### src/rtl/spi_flash_burst_reader.sv
// ---------------------------------------------------------------------------
// spi_flash_burst_reader
//   Reads BURST_BYTES from a 24-bit flash address (SPI mode 0) on a start
//   pulse and streams the bytes out over a valid/ready byte interface.
//   Backpressure stalls SCK low ahead of the final rising edge of a byte, so
//   a completed byte is never overwritten before it is accepted.
//
//   Optional feature macro: SPI_FAST_READ_EN
//     defined   -> command 0x0B followed by 8 dummy SCK cycles
//     undefined -> command 0x03, no dummy cycles
//
// Ports
//   clk_i          system clock
//   rst_n_i        synchronous reset, active low
//   start_i        1-cycle burst request, honoured only while ready_o=1
//   start_addr_i   first byte address, captured with start_i
//   ready_o        idle and able to accept start_i
//   next_addr_o    start_addr + BURST_BYTES (mod 2^24), updated at burst end
//   out_data_o     received byte (MSB first)
//   out_valid_o    out_data_o valid, held until out_ready_i
//   out_ready_i    consumer accepts byte when out_valid_o && out_ready_i
//   out_last_o     marks the final byte of the burst
//   flash_clk_o    SPI SCK, idles low
//   flash_mosi_o   SPI MOSI
//   flash_miso_i   SPI MISO
//   flash_cs_n_o   SPI chip select, active low
// ---------------------------------------------------------------------------
module spi_flash_burst_reader #(
   parameter int STARTUP_WAIT = 10000000,
   parameter int CLK_DIV      = 1,
   parameter int BURST_BYTES  = 32
) (
   input  logic        clk_i,
   input  logic        rst_n_i,
   input  logic        start_i,
   input  logic [23:0] start_addr_i,
   output logic        ready_o,
   output logic [23:0] next_addr_o,
   output logic [7:0]  out_data_o,
   output logic        out_valid_o,
   input  logic        out_ready_i,
   output logic        out_last_o,
   output logic        flash_clk_o,
   output logic        flash_mosi_o,
   input  logic        flash_miso_i,
   output logic        flash_cs_n_o
);

`ifdef SPI_FAST_READ_EN
   localparam logic [7:0] CMD = 8'h0B;
`else
   localparam logic [7:0] CMD = 8'h03;
`endif

   localparam int INIT_W = (STARTUP_WAIT > 1) ? $clog2(STARTUP_WAIT) : 1;
   localparam int DIV_W  = $clog2(2*CLK_DIV);
   localparam int BYTE_W = (BURST_BYTES > 1) ? $clog2(BURST_BYTES) : 1;

   localparam logic [INIT_W-1:0] INIT_LAST = INIT_W'((STARTUP_WAIT > 0) ? STARTUP_WAIT-1 : 0);
   localparam logic [DIV_W-1:0]  DIV_LAST  = DIV_W'(CLK_DIV-1);
   localparam logic [DIV_W-1:0]  HOLD_LAST = DIV_W'(2*CLK_DIV-1);
   localparam logic [BYTE_W-1:0] BYTE_LAST = BYTE_W'(BURST_BYTES-1);

   typedef enum logic [2:0] {
      S_INIT, S_IDLE, S_CMD, S_ADDR, S_DUMMY, S_DATA, S_DONE
   } state_t;

`ifdef SPI_FAST_READ_EN
   localparam state_t AFTER_ADDR = S_DUMMY;
`else
   localparam state_t AFTER_ADDR = S_DATA;
`endif

   state_t             state_q, state_d;
   logic [INIT_W-1:0]  init_cnt_q, init_cnt_d;
   logic [DIV_W-1:0]   div_q, div_d;
   logic               sck_q, sck_d;
   logic               cs_n_q, cs_n_d;
   logic [31:0]        tx_q, tx_d;       // {cmd, addr}; bit 31 drives MOSI
   logic [6:0]         rx_q, rx_d;       // first 7 bits of the byte in flight
   logic [4:0]         bit_q, bit_d;
   logic [BYTE_W-1:0]  byte_q, byte_d;
   logic [23:0]        addr_q, addr_d;
   logic [23:0]        next_addr_q, next_addr_d;
   logic [7:0]         data_q, data_d;
   logic               valid_q, valid_d;
   logic               last_q, last_d;
   logic               hold_q, hold_d;   // DONE: last byte gone, CS high timing
   logic               tick, stall;

   always_comb begin
      state_d     = state_q;
      init_cnt_d  = init_cnt_q;
      div_d       = div_q;
      sck_d       = sck_q;
      cs_n_d      = cs_n_q;
      tx_d        = tx_q;
      rx_d        = rx_q;
      bit_d       = bit_q;
      byte_d      = byte_q;
      addr_d      = addr_q;
      next_addr_d = next_addr_q;
      data_d      = data_q;
      valid_d     = valid_q;
      last_d      = last_q;
      hold_d      = hold_q;
      tick        = (div_q == DIV_LAST);
      // Hold SCK low before the byte-completing rising edge while the
      // previous byte is still waiting for the consumer.
      stall       = !sck_q && (bit_q[2:0] == 3'd7) && valid_q && !out_ready_i;

      // Consumer handshake; a byte completing this cycle overrides below.
      if (valid_q && out_ready_i) begin
         valid_d = 1'b0;
         last_d  = 1'b0;
      end

      case (state_q)
         S_INIT: begin
            if (init_cnt_q == INIT_LAST) state_d = S_IDLE;
            else                         init_cnt_d = init_cnt_q + INIT_W'(1);
         end
         S_IDLE: begin
            if (start_i) begin
               addr_d  = start_addr_i;
               tx_d    = {CMD, start_addr_i};
               cs_n_d  = 1'b0;
               sck_d   = 1'b0;
               div_d   = '0;
               bit_d   = '0;
               byte_d  = '0;
               state_d = S_CMD;
            end
         end
         S_CMD, S_ADDR, S_DUMMY: begin
            if (tick) begin
               div_d = '0;
               sck_d = ~sck_q;
               if (sck_q) begin
                  // Falling edge ends a bit; MOSI advances while SCK goes low.
                  bit_d = bit_q + 5'd1;
                  tx_d  = {tx_q[30:0], 1'b0};
                  if (state_q == S_CMD && bit_q == 5'd7) begin
                     state_d = S_ADDR;
                  end else if (state_q == S_ADDR && bit_q == 5'd31) begin
                     bit_d   = '0;
                     state_d = AFTER_ADDR;
                  end else if (state_q == S_DUMMY && bit_q == 5'd7) begin
                     bit_d   = '0;
                     state_d = S_DATA;
                  end
               end
            end else begin
               div_d = div_q + DIV_W'(1);
            end
         end
         S_DATA: begin
            if (!tick) begin
               div_d = div_q + DIV_W'(1);
            end else if (!stall) begin
               div_d = '0;
               sck_d = ~sck_q;
               if (!sck_q) begin
                  rx_d = {rx_q[5:0], flash_miso_i};
                  if (bit_q[2:0] == 3'd7) begin
                     data_d  = {rx_q, flash_miso_i};
                     valid_d = 1'b1;
                     byte_d  = byte_q + BYTE_W'(1);
                     if (byte_q == BYTE_LAST) begin
                        // Final byte: no further SCK edges, wait for accept.
                        last_d  = 1'b1;
                        div_d   = '0;
                        hold_d  = 1'b0;
                        state_d = S_DONE;
                     end
                  end
               end else begin
                  bit_d = bit_q + 5'd1;
               end
            end
         end
         S_DONE: begin
            if (!hold_q) begin
               if (!valid_q || out_ready_i) begin
                  cs_n_d      = 1'b1;
                  sck_d       = 1'b0;
                  next_addr_d = addr_q + 24'(BURST_BYTES);
                  hold_d      = 1'b1;
                  div_d       = '0;
               end
            end else if (div_q == HOLD_LAST) begin
               hold_d  = 1'b0;
               div_d   = '0;
               state_d = S_IDLE;
            end else begin
               div_d = div_q + DIV_W'(1);
            end
         end
         default: state_d = S_INIT;
      endcase
   end

   always_ff @(posedge clk_i) begin
      if (!rst_n_i) begin
         state_q     <= S_INIT;
         init_cnt_q  <= '0;
         div_q       <= '0;
         sck_q       <= 1'b0;
         cs_n_q      <= 1'b1;
         tx_q        <= '0;
         rx_q        <= '0;
         bit_q       <= '0;
         byte_q      <= '0;
         addr_q      <= '0;
         next_addr_q <= '0;
         data_q      <= '0;
         valid_q     <= 1'b0;
         last_q      <= 1'b0;
         hold_q      <= 1'b0;
      end else begin
         state_q     <= state_d;
         init_cnt_q  <= init_cnt_d;
         div_q       <= div_d;
         sck_q       <= sck_d;
         cs_n_q      <= cs_n_d;
         tx_q        <= tx_d;
         rx_q        <= rx_d;
         bit_q       <= bit_d;
         byte_q      <= byte_d;
         addr_q      <= addr_d;
         next_addr_q <= next_addr_d;
         data_q      <= data_d;
         valid_q     <= valid_d;
         last_q      <= last_d;
         hold_q      <= hold_d;
      end
   end

   assign ready_o      = (state_q == S_IDLE);
   assign next_addr_o  = next_addr_q;
   assign out_data_o   = data_q;
   assign out_valid_o  = valid_q;
   assign out_last_o   = last_q;
   assign flash_clk_o  = sck_q;
   assign flash_mosi_o = tx_q[31];
   assign flash_cs_n_o = cs_n_q;

endmodule

### config.mk
export PLATFORM = ihp-sg13g2
export DESIGN_NAME = spi_flash_burst_reader
export DESIGN_NICKNAME = d
export VERILOG_FILES = /design/src/rtl/spi_flash_burst_reader.sv
export SDC_FILE = /design/constraint.sdc
export NUM_CORES = 1
export LEC_CHECK = 0
export BUFFER_PORTS_ARGS = -buffer_cell sg13g2_buf_2
export CAP_MARGIN = 20
export CORE_UTILIZATION = 45
export CTS_CLUSTER_SIZE = 4
export DETAILED_ROUTE_END_ITERATION = 6
export PLACE_DENSITY = 0.75
export SYNTH_ARGS = -nofsm -noshare
export SYNTH_HDL_FRONTEND = slang
export SYNTH_SLANG_ARGS = --single-unit
### constraint.sdc
create_clock -name clk_i -period 2.8 [get_ports clk_i]
set_input_delay 0.14 -clock clk_i [delete_from_list [all_inputs] [get_ports clk_i]]
set_output_delay 0.14 -clock clk_i [all_outputs]
set_load 0.01 [all_outputs]
# Word-level counts from Yosys, hierarchy flattened
# Cells that the tools add are included.
# W data, S select, Z words.
# op_classes
reduce_logical,34
bitwise,5
mux,70
add_sub_neg,5
n_eq_ne,27
# ops
cell,count
$mux W32,3
$mux W5,13
$pmux W32 S2,1
$mux W3,14
$mux W1,32
$ne A2 B2 Y1 const B,14
$add A24 B1 Y24 const B,1
$add A24 B6 Y24 const B,1
$eq A24 B24 Y1 const B,1
$pmux W3 S5,1
$pmux W5 S3,1
$reduce_and A7 Y1,2
$eq A3 B3 Y1 const B,4
$reduce_and A12 Y1,1
$reduce_and A4 Y1,3
$reduce_and A6 Y1,2
$add A5 B1 Y5 const B,2
$eq A5 B5 Y1 const B,2
$pmux W5 S2,1
$reduce_bool A2 Y1,4
$logic_and A1 B1 Y1,7
$eq A3 B2 Y1 const B,2
$reduce_and A3 Y1,2
$reduce_bool A3 Y1,2
other kinds (17),25
# totals
elab_cells,156
reg_bits,138

# Depth between registers and ports, before layout
# Gate-level depths: netlist of the first run.
# logic_depth
ltp_word,8
ltp_mapped,10
ltp_nobuf,5

# Worst setup path after synthesis of the first run
# No wires, ideal clock.
# synth_timing
kind,register -> register
start,register state_q[0]
end,register init_cnt_q[8]
setup_slack_ps,1620
setup_ps,122
path_stages_with_launch,8
arrival_time_ps,1059
path_cell_list,dfrbpq_1 > buf_4 > nor3_2 > and4_1 > buf_8 > nand3_1 > nor3_1 > mux2_1
# synth_between
elab_chain_cells,2
# synth_rtl
element,line,source
from (decl),74,"state_t state_q, state_d;"
from (signal assigned),221,state_q <= state_d;
$logic_not A3 Y1,118,case (state_q)
$reduce_and A2 Y1 (no source line),n/a,
to (signal assigned),222,init_cnt_q <= init_cnt_d;
to (decl),75,"logic [INIT_W-1:0] init_cnt_q, init_cnt_d;"
# Every way passes these cells.
# A chain may end at the register's enable or synchronous reset.

# Worst setup path in the final report of the first run
# layout_timing
start,register state_q[0]
end,register addr_q[11]
# layout_between
elab_chain_cells,2
# layout_rtl
element,line,source
$eq A3 B1 Y1,118,
$reduce_and A2 Y1 (no source line),n/a,
to (signal assigned),230,addr_q <= addr_d;
to (decl),83,"logic [23:0] addr_q, addr_d;"
# Every way passes these cells.

==> run_results.csv, run 1 <==
group,metric,value,unit
clocking,ctsResizeCount,0,
floorplan,die_h,208.1,um
clocking,cts_max_level,5,
sta,rsz0062_at_grt,"false",
place,placed_area,14800,um2
place,hpwlAfterDp,17780,um
setup_path,ff2ff_path_depth,8,
sta,fin_crit,1864,ps
global_routing,grt_pass1_vias,6333,
flow_run,drv_cap,0,
status,violations,"fanout limit",
synth,synth.top_cell.area_share,50.14,%
setup_path,startpoint,"state_q[0]$_SDFFE_PN0P_",
sta,fin_crit_sh,66.56,%
synth,synthCells,815,
route,wl_metal2,13070,um
route,metal4_length,627,um
setup_path,r2r-end,"addr_q[11]$_SDFFE_PN0P_",
synth,synth_common_cells,"dfrbpq_1, nand2_1, a21oi_1, o21ai_1, nor2_1",
sta,setup_viol,0,
power_and_ir_drop,p_leak,887.3,nW
setup_path,r2r_slack,940,ps
power_and_ir_drop,totalPowerFinal,0.005198,W
route,num_vias,6132,
setup_path,cp_max_fo,8,
route,first_pass_iters,4,
route,totalWireLength,23790,um
synth,ys_seq_area_share,50.14,%
sta,max_slew_margin,74.74,%
power_and_ir_drop,irDropWorstVdd,0.005907,V
clocking,cts_buffer_depth,3,
synth,syn_area,13480,um2
clocking,clock-root-buffer,"buf_8",
place,dp.cells,1014,
finish,fin_nets,1121,
route,wl_per_cell,21.63,um
floorplan,io_pins,67,
sta,drv_fanout,1,
route,drtAntennaViolNets,0,
sta,fmax,0.5366,GHz
synth,synth_area_per_cell,16.55,um2
floorplan,core-area,29390,um2
finish,insertedDiodeCount,0,
setup_path,setup.worst_path.start_class,"flop",
route,drc_errors,0,
floorplan,dieArea,43310,um2
setup_path,critical_path_class,"reg2reg",
sta,hold_violations,0,
finish,finalNonFillerCells,1100,
synth,ys_ff_latch,138,
status,status,"finished with violations",
clocking,numCtsBuffers,49,
sta,tightest_slew,633.5,ps
setup_path,endpoint_kind,"flop",
finish,fin_area,16800,um2
setup_path,crit_required,3040,ps
route,drtIter0Drc,237,
hold_path,hp-class,"in2reg",
setup_path,endpoint,"addr_q[11]$_SDFFE_PN0P_",
place,place_congestion,0.4720,
global_routing,grt_use_total,7.573,%
floorplan,die_w,208.1,um
clocking,postCtsHoldBufs,27,
global_routing,grt_pass1_wl,39330,um
route,vias_per_cell,5.575,
synth,synth_cell_types,38,
route,route.metal3.wl,10090,um
floorplan,n_tap_cell,0,
setup_path,arrival,2110,ps
floorplan,rows,45,
clocking,clock_sinks,138,
setup_path,r2r_start,"state_q[0]$_SDFFE_PN0P_",
synth,synth_most_common_cell,"dfrbpq_1",
clocking,clk_latency,380,ps
clocking,path_clk_slew,20,ps
power_and_ir_drop,power_density,309.4,nW/um2
synth,synth_area_leaders,"dfrbpq_1, nand2_1, a21oi_1",
global_routing,antenna_found_initial,0,
sta,skew,17.81,ps
synth,synthFlopType,"dfrbpq_1",
clocking,cts_tree,"built",
floorplan,start_util,45.88,%
synth,ys_warn_count,1,
global_routing,grt_overflow,0,
sta,drv_slew,0,
clocking,post-cts-setup-buffers,0,
finish,drive_gt1_share,12.73,%
place,port_buffers,66,
sta,setup_tns,0,ps
global_routing,grt_max_degree,17,
synth,synth_largest_area_cell,"dfrbpq_1",
finish,synthToLayoutAreaGrowth,24.61,%
## report_power, final
group / switching, W / internal [W]
clock network: 0.000715 / 0.00170
logic: 0.0000608 / 0.0000452
registers: 0.00000217 / 0.00267
total: 0.000778 / 0.00442
## cell usage in the layout (no fill, tap or decap), types with 29 or more instances in the layout
cell type,netlist,routed
a21oi_1,106,106
o21ai_1,50,50
nand2_1,135,135
buf_1,31,62
nor2_1,40,40
dfrbpq_1,138,138
mux2_1,38,38
buf_2,23,66
buf_8,6,33
nand3_1,31,31
nand2b_1,29,29
tiehi,1,138
## stage by stage
stage | hold WS (ps) | util, % | setup WS (ps)
CTS | 126.4 | 57.17 | 927.1
finish | 154.4 | 57.17 | 936.3
global placement | 278.6 | 50.36 | 1059
global route | 167.7 | 57.17 | 797.5
floorplan | 245.8 | - | 1620
detailed placement | 282.9 | 50.36 | 917.6
## worst min-delay path by stage
| stage | startpoint | end | slack (ps) | cells past startpoint |
|---|---|---|---|---|
| after floorplan | start_addr_i[10] | addr_q[10]$_SDFFE_PN0P_ | 250 | 2 |
| after global placement | addr_q[2]$_SDFFE_PN0P_ | next_addr_o[2]$_SDFFE_PN0P_ | 280 | 2 |
| after detailed placement | tx_q[27]$_SDFFE_PN0P_ | tx_q[28]$_SDFFE_PN0P_ | 280 | 2 |
| after CTS | start_i | div_q$_SDFFE_PN0P_ | 130 | 6 |
| after global routing | start_i | div_q$_SDFFE_PN0P_ | 170 | 6 |
| final | start_i | div_q$_SDFFE_PN0P_ | 150 | 6 |
## routing by layer
metal / GRT usage [%] / share of wire [%] / vias up
Metal1: - / - / 3322
Metal2: 19.32 / 55 / 2707
Metal3: 11.72 / 42 / 101
Metal4: 0.02050 / 2.6 / 2
Metal5: 0 / 0.029 / -
## flip-flops by register name, summed over array words and instances, names as in the netlist, 3 cells and up
signal,count
out_data_o,8
next_addr_o,24
addr_q,24
bit_q,5
state_q,3
rx_q,7
byte_q,5
tx_q,32
init_cnt_q,24
## kinds of logic (layout without fill, tap and decap cells)
group	Yosys count	after routing	share of synthesized area [%]
AND/OR/NAND/NOR	353	353	23.22
multiplexers	38	38	5.113
AO/OA/AOI/OAI	172	172	12.10
XOR/XNOR	31	31	3.337
flip-flops	138	138	50.14
buffers and inverters	82	230	6.042
other	1	138	0.05382
## layout make-up
cell class / instances / area, um2
multi-input combinational: 594 / 5902
sequential: 138 / 6760
clock buffer: 49 / 1504
timing repair buffer: 155 / 1490
inverter: 16 / 90.72
tie: 138 / 1002
fill: 1565 / 12590
clock inverter: 10 / 54.43
## critical path, stage by stage (launching register included)
cell and delay (ps):
dfrbpq_1 240, buf_1 170, nor2b_1 310, and3_1 220, buf_1 200, buf_1 210
buf_1 220, nand2_1 110, a21oi_1 80
No activity file was read; power rests on OpenSTA's default activity.
==> inputs of run 2 (changes only) <==
- clock period: 2.8 -> 1.9 ns (I/O delays scaled with it)
==> run 2 against run 1 <==
Compared with the run above: the run still ends with fanout limit unresolved; power increased by 47%; first-iteration DRC count decreased by 16%; sequential share of layout area down 0.21 points; wire length rose by 2.7%; via count up 1.6%; global-route usage increased by 0.15 points; maximum frequency rose by 17%; register-to-register slack got worse by 630 ps; non-clock buffer count increased by 11; cell area grew 0.53%; critical endpoint is now state_q[0]$_SDFFE_PN0P_; largest cell class unchanged.
==> run_results.csv, run 2 (synthesis results as in run 1) <==
group,metric,value,unit
floorplan,core-area,29390,um2
finish,largest_reg_flops,32,
global_routing,grt_max_degree,17,
hold_path,hp-class,"in2reg",
clocking,cts_buffer_depth,3,
clocking,cts_tree,"built",
clocking,numCtsBuffers,49,
sta,max_slew_margin,85.61,%
setup_path,setup.worst_path.start_class,"flop",
setup_path,cp_max_fo,7,
global_routing,grt_use_total,7.727,%
finish,fill_cells,1556,
finish,largest-register,"tx_q",
global_routing,grt_overflow,0,
sta,setup_tns,0,ps
route,drc_errors,0,
sta,fin_crit_sh,83.83,%
place,place_congestion,0.4764,
sta,fmax,0.6279,GHz
sta,setup_viol,0,
clocking,path_clk_slew,20,ps
power_and_ir_drop,power_density,453.5,nW/um2
sta,hold_ws,54.49,ps
finish,synthToLayoutAreaGrowth,25.27,%
place,hpwlAfterDp,18070,um
floorplan,start_util,45.88,%
floorplan,dieArea,43310,um2
floorplan,die_w,208.1,um
sta,drv_fanout,1,
clocking,clock-root-buffer,"buf_8",
global_routing,grt_pass1_vias,6412,
sta,skew,19.34,ps
route,totalWireLength,24430,um
floorplan,rows,45,
sta,tightest_slew,360.9,ps
floorplan,io_pins,67,
clocking,clk_latency,380,ps
sta,drv_slew,0,
route,drtIter0Drc,200,
finish,drive_gt1_share,13.05,%
place,placed_area,14890,um2
finish,most-common-layout-cells,"dfrbpq_1, tiehi, nand2_1",
clocking,clock_sinks,138,
place,port_buffers,66,
power_and_ir_drop,p_leak,883.4,nW
route,vias_per_cell,5.608,
clocking,cts_max_level,5,
route,wl_per_cell,21.99,um
setup_path,crit_required,2160,ps
status,violations,"fanout limit",
route,first_pass_iters,5,
route,num_vias,6230,
setup_path,arrival,1850,ps
sta,hold_violations,0,
floorplan,n_tap_cell,0,
finish,fin_nets,1132,
route,drtAntennaViolNets,0,
sta,fin_crit,1593,ps
setup_path,endpoint_kind,"flop",
flow_run,drv_cap,0,
power_and_ir_drop,irDropWorstVdd,0.008942,V
floorplan,die_h,208.1,um
status,status,"finished with violations",
sta,rsz0062_at_grt,"false",
finish,fin_area,16890,um2
finish,insertedDiodeCount,0,
global_routing,grt_pass1_wl,39200,um
clocking,ctsResizeCount,0,
global_routing,antenna_found_initial,0,
setup_path,critical_path_class,"reg2reg",
[run 2: final timing paths]
path	startpoint	end	slack [ps]	cells after the start
setup / recovery	state_q[2]$_SDFFE_PN0P_	state_q[0]$_SDFFE_PN0P_	310	7
hold / removal	start_i	flash_cs_n_o$_SDFFE_PN1P_	50	4
setup reg to reg	state_q[2]$_SDFFE_PN0P_	state_q[0]$_SDFFE_PN0P_	310	7
hold reg to reg	addr_q[4]$_SDFFE_PN0P_	next_addr_o[4]$_SDFFE_PN0P_	290	2
[run 2: metal layers]
layer   wire, um  global-route usage, %
Metal2     13350                  19.33
Metal3     10560                  12.20
Metal4       527                 0.1025
Metal5         0                      0
[run 2: critical path: stages, from the launching register on]
cell and delay (ps):
dfrbpq_1 240, buf_1 180, buf_1 150, xor2_1 180
a22oi_1 190, o21ai_1 210, nor3_2 140, mux2_1 190
[run 2: where the power goes]
part / internal (W) / switching [W]
Combinational: 0.0000672 / 0.0000889
Clock: 0.00251 / 0.00105
Sequential: 0.00394 / 0.00000321
Total: 0.00651 / 0.00114
[run 2: cell type report]
cell class / count / area (um2) / share of cell area (%)
sequential: 138 / 6760 / 40.02
multi-input combinational: 594 / 5902 / 34.94
timing repair buffer: 166 / 1579 / 9.345
clock buffer: 49 / 1504 / 8.904
tie: 138 / 1002 / 5.929
inverter: 16 / 90.72 / 0.5371
clock inverter: 10 / 54.43 / 0.3222
[run 2: what timing repair did]
item | CTS | global route
hold endpoints to repair | 34 | 0
hold buffers | 27 | 0
setup buffers | 0 | 0
[run 2: through the flow]
step	util (%)	worst slack [ps]	power (W)	cells
after detailed placement	50.67	357.7	0.004090	1025
after floorplan	-	719.6	0.004045	952
after CTS	57.47	347.7	0.007695	1111
after global routing	57.47	156.2	0.007874	1111
final	57.47	307.3	0.007661	1111
after global placement	50.67	426.0	0.004088	1025
==> inputs of run 3 (changes only) <==
- PLACE_DENSITY: 0.75 -> 0.78
- clock period: 1.9 -> 1.3 ns (I/O delays scaled with it)
==> run 3 against run 2 <==
Compared with the run above: the run still ends with fanout limit unresolved; clock power is 47% higher; cell count grew 4.1%; sequential cell count did not move; sequential share of layout area down 1.3 points; wire length increased by 4.0%; register-to-register slack got worse by 250 ps; count of clock-buffer cells in the layout stayed put; cell area rose by 3.5%; non-clock buffer count increased by 45; critical path type unchanged; highest routed layer unchanged.
==> run_results.csv, run 3 (synthesis results as in run 1) <==
group,metric,value,unit
status,status,"finished with violations",
status,violations,"fanout limit",
setup_path,cp_max_fo,8,
place,place_congestion,0.4740,
clocking,cts_buffer_depth,3,
sta,setup_viol,0,
global_routing,antenna_found_initial,0,
flow_run,drv_cap,0,
setup_path,arrival,1490,ps
clocking,clock_sinks,138,
finish,insertedDiodeCount,0,
power_and_ir_drop,pwr-share-comb,2.1,%
setup_path,worst_path_most_repeated_cell,"buf_1",
setup_path,critical_path_class,"reg2reg",
power_and_ir_drop,irDropWorstVdd,0.01556,V
setup_path,r2r-end,"out_data_o[3]$_SDFFE_PN0P_",
clocking,cts_tree,"built",
power_and_ir_drop,totalPowerFinal,0.01123,W
floorplan,rows,45,
setup_path,crit_chain,"buf_2 > nand3b_1 > nand2b_1 > buf_1 > buf_1 > o21ai_1 > a21oi_1",
sta,fin_crit_sh,95.44,%
clocking,numCtsBuffers,49,
finish,largest_reg_flops,32,
setup_path,startpoint,"state_q[2]$_SDFFE_PN0P_",
global_routing,grt_overflow,0,
clocking,clock-root-buffer,"buf_8",
global_routing,grt_pass1_wl,40380,um
setup_path,endpoint_kind,"flop",
global_routing,grt_pass1_vias,6484,
route,num_vias,6456,
route,first_pass_iters,4,
clocking,clk_latency,370,ps
setup_path,crit_cells,7,
setup_path,r2r_start,"state_q[2]$_SDFFE_PN0P_",
global_routing,grt_max_degree,17,
setup_path,cp_top_family,"buffers and inverters",
floorplan,n_tap_cell,0,
floorplan,dieArea,43310,um2
route,vias_per_cell,5.585,
sta,fin_ws,59.33,ps
sta,hold_violations,0,
sta,fmax,0.8060,GHz
sta,tightest_slew,223.0,ps
sta,fin_crit,1241,ps
finish,drive_gt1_share,16.26,%
finish,synthToLayoutAreaGrowth,29.71,%
route,totalWireLength,25410,um
sta,drv_fanout,1,
power_and_ir_drop,power_density,642.1,nW/um2
setup_path,slowest_delay,220,ps
setup_path,ff2ff_path_depth,7,
global_routing,grt_use_total,7.886,%
hold_path,hp-class,"in2reg",
setup_path,setup.worst_path.start_class,"flop",
power_and_ir_drop,p_leak,857.0,nW
place,hpwlAfterDp,18610,um
setup_path,slowest_stage,"dfrbpq_1",
floorplan,core-area,29390,um2
setup_path,critPathBufInv,3,
route,drtIter0Drc,247,
floorplan,die_h,208.1,um
power_and_ir_drop,netSwitchingPower,0.001706,W
setup_path,endpoint,"out_data_o[3]$_SDFFE_PN0P_",
clocking,cts_max_level,5,
sta,skew,17.32,ps
floorplan,die_w,208.1,um
floorplan,start_util,45.88,%
finish,largest-register,"tx_q",
power_and_ir_drop,p_sw_share,15.19,%
power_and_ir_drop,p_int,0.009523,W
power_and_ir_drop,p_seq_share,51.3,%
finish,fin_nets,1177,
setup_path,crit_required,1550,ps
sta,drv_slew,0,
power_and_ir_drop,p_clk_share,46.6,%
place,port_buffers,66,
route,drtAntennaViolNets,0,
floorplan,io_pins,67,
clocking,path_clk_slew,20,ps
finish,most-common-layout-cells,"tiehi, nand2_1, dfrbpq_1",
sta,max_slew_margin,91.11,%
finish,final_common_cell,"tiehi",
route,drc_errors,0,
place,pre_cts_ws,-101.8,ps
route,wl_per_cell,21.98,um
finish,fill_cells,1517,
setup_path,r2r_slack,60,ps
-- run 3: cell count changes in the layout (fill, tap and decap cells not counted), sizes merged --
| cell | delta |
|---|---|
| dlygate4sd3 | -1 |
| buf | +46 |
-- run 3: worst min path at each step --
stage / startpoint / slack, ps / endpoint / cells after the start
after floorplan: start_addr_i[10] / 170 / addr_q[10]$_SDFFE_PN0P_ / 2
after global placement: start_addr_i[11] / 250 / addr_q[11]$_SDFFE_PN0P_ / 3
after detailed placement: start_addr_i[6] / 250 / addr_q[6]$_SDFFE_PN0P_ / 3
after CTS: rst_n_i / 10 / init_cnt_q[3]$_SDFFE_PN0P_ / 3
after global routing: rst_n_i / 30 / init_cnt_q[3]$_SDFFE_PN0P_ / 3
final: rst_n_i / 30 / init_cnt_q[3]$_SDFFE_PN0P_ / 3
-- run 3: worst reg2reg max path, delay by kind of cell (launching register included) --
family / cells / stage delay [ps]
buffers and inverters: 3 / 420
AND/OR/NAND/NOR: 2 / 250
AO/OA/AOI/OAI: 2 / 230
flip-flops: 1 / 220
-- run 3: cell type report --
| cell class | instances | area, um2 | share of cell area [%] |
|---|---|---|---|
| sequential | 138 | 6766 | 38.68 |
| multi-input combinational | 594 | 5978 | 34.18 |
| timing repair buffer | 211 | 2096 | 11.98 |
| clock buffer | 49 | 1504 | 8.600 |
| tie | 138 | 1002 | 5.726 |
| inverter | 16 | 90.72 | 0.5187 |
| clock inverter | 10 | 54.43 | 0.3112 |
-- run 3: per-stage QoR --
step / util [%] / setup TNS [ps] / hold slack, ps / cell area [um2] / std cells
after floorplan: - / 0 / 170.8 / 14480 / 952
after global placement: 52.07 / -439.6 / 249.1 / 15310 / 1062
after detailed placement: 52.10 / -1465 / 248.5 / 15310 / 1063
after CTS: 59.02 / 0 / 14.24 / 17350 / 1150
after global routing: 59.51 / -18.24 / 30.01 / 17490 / 1156
final: 59.51 / 0 / 27.98 / 17490 / 1156
-- run 3: routing by layer --
layer / vias up / wire length [um] / part of all wire (%) / global-route usage [%]
Metal1: 3450 / - / - / -
Metal2: 2894 / 14680 / 58 / 20.88
Metal3: 112 / 10090 / 40 / 11.54
Metal4: 0 / 643 / 2.5 / 0.1127
Metal5: - / 0 / 0 / 0
-- run 3: power groups by stage --
| stage | logic (W) | registers [W] | clock network [W] |
|---|---|---|---|
| after floorplan | 0.000106 | 0.00581 | 0 |
| after global placement | 0.000173 | 0.00581 | 0 |
| after detailed placement | 0.000176 | 0.00581 | 0 |
| after CTS | 0.000225 | 0.00576 | 0.00528 |
| after global routing | 0.000261 | 0.00576 | 0.00549 |
| final | 0.000234 | 0.00576 | 0.00524 |
-- run 3: repair_timing --
action / in CTS / in global routing
endpoints found under the setup margin: 38 / 86
endpoints found under the hold margin: 43 / 0
resized for setup: 5 / 24
pin swaps: 1 / 6
hold buffers: 26 / 0
setup buffers: 2 / 6
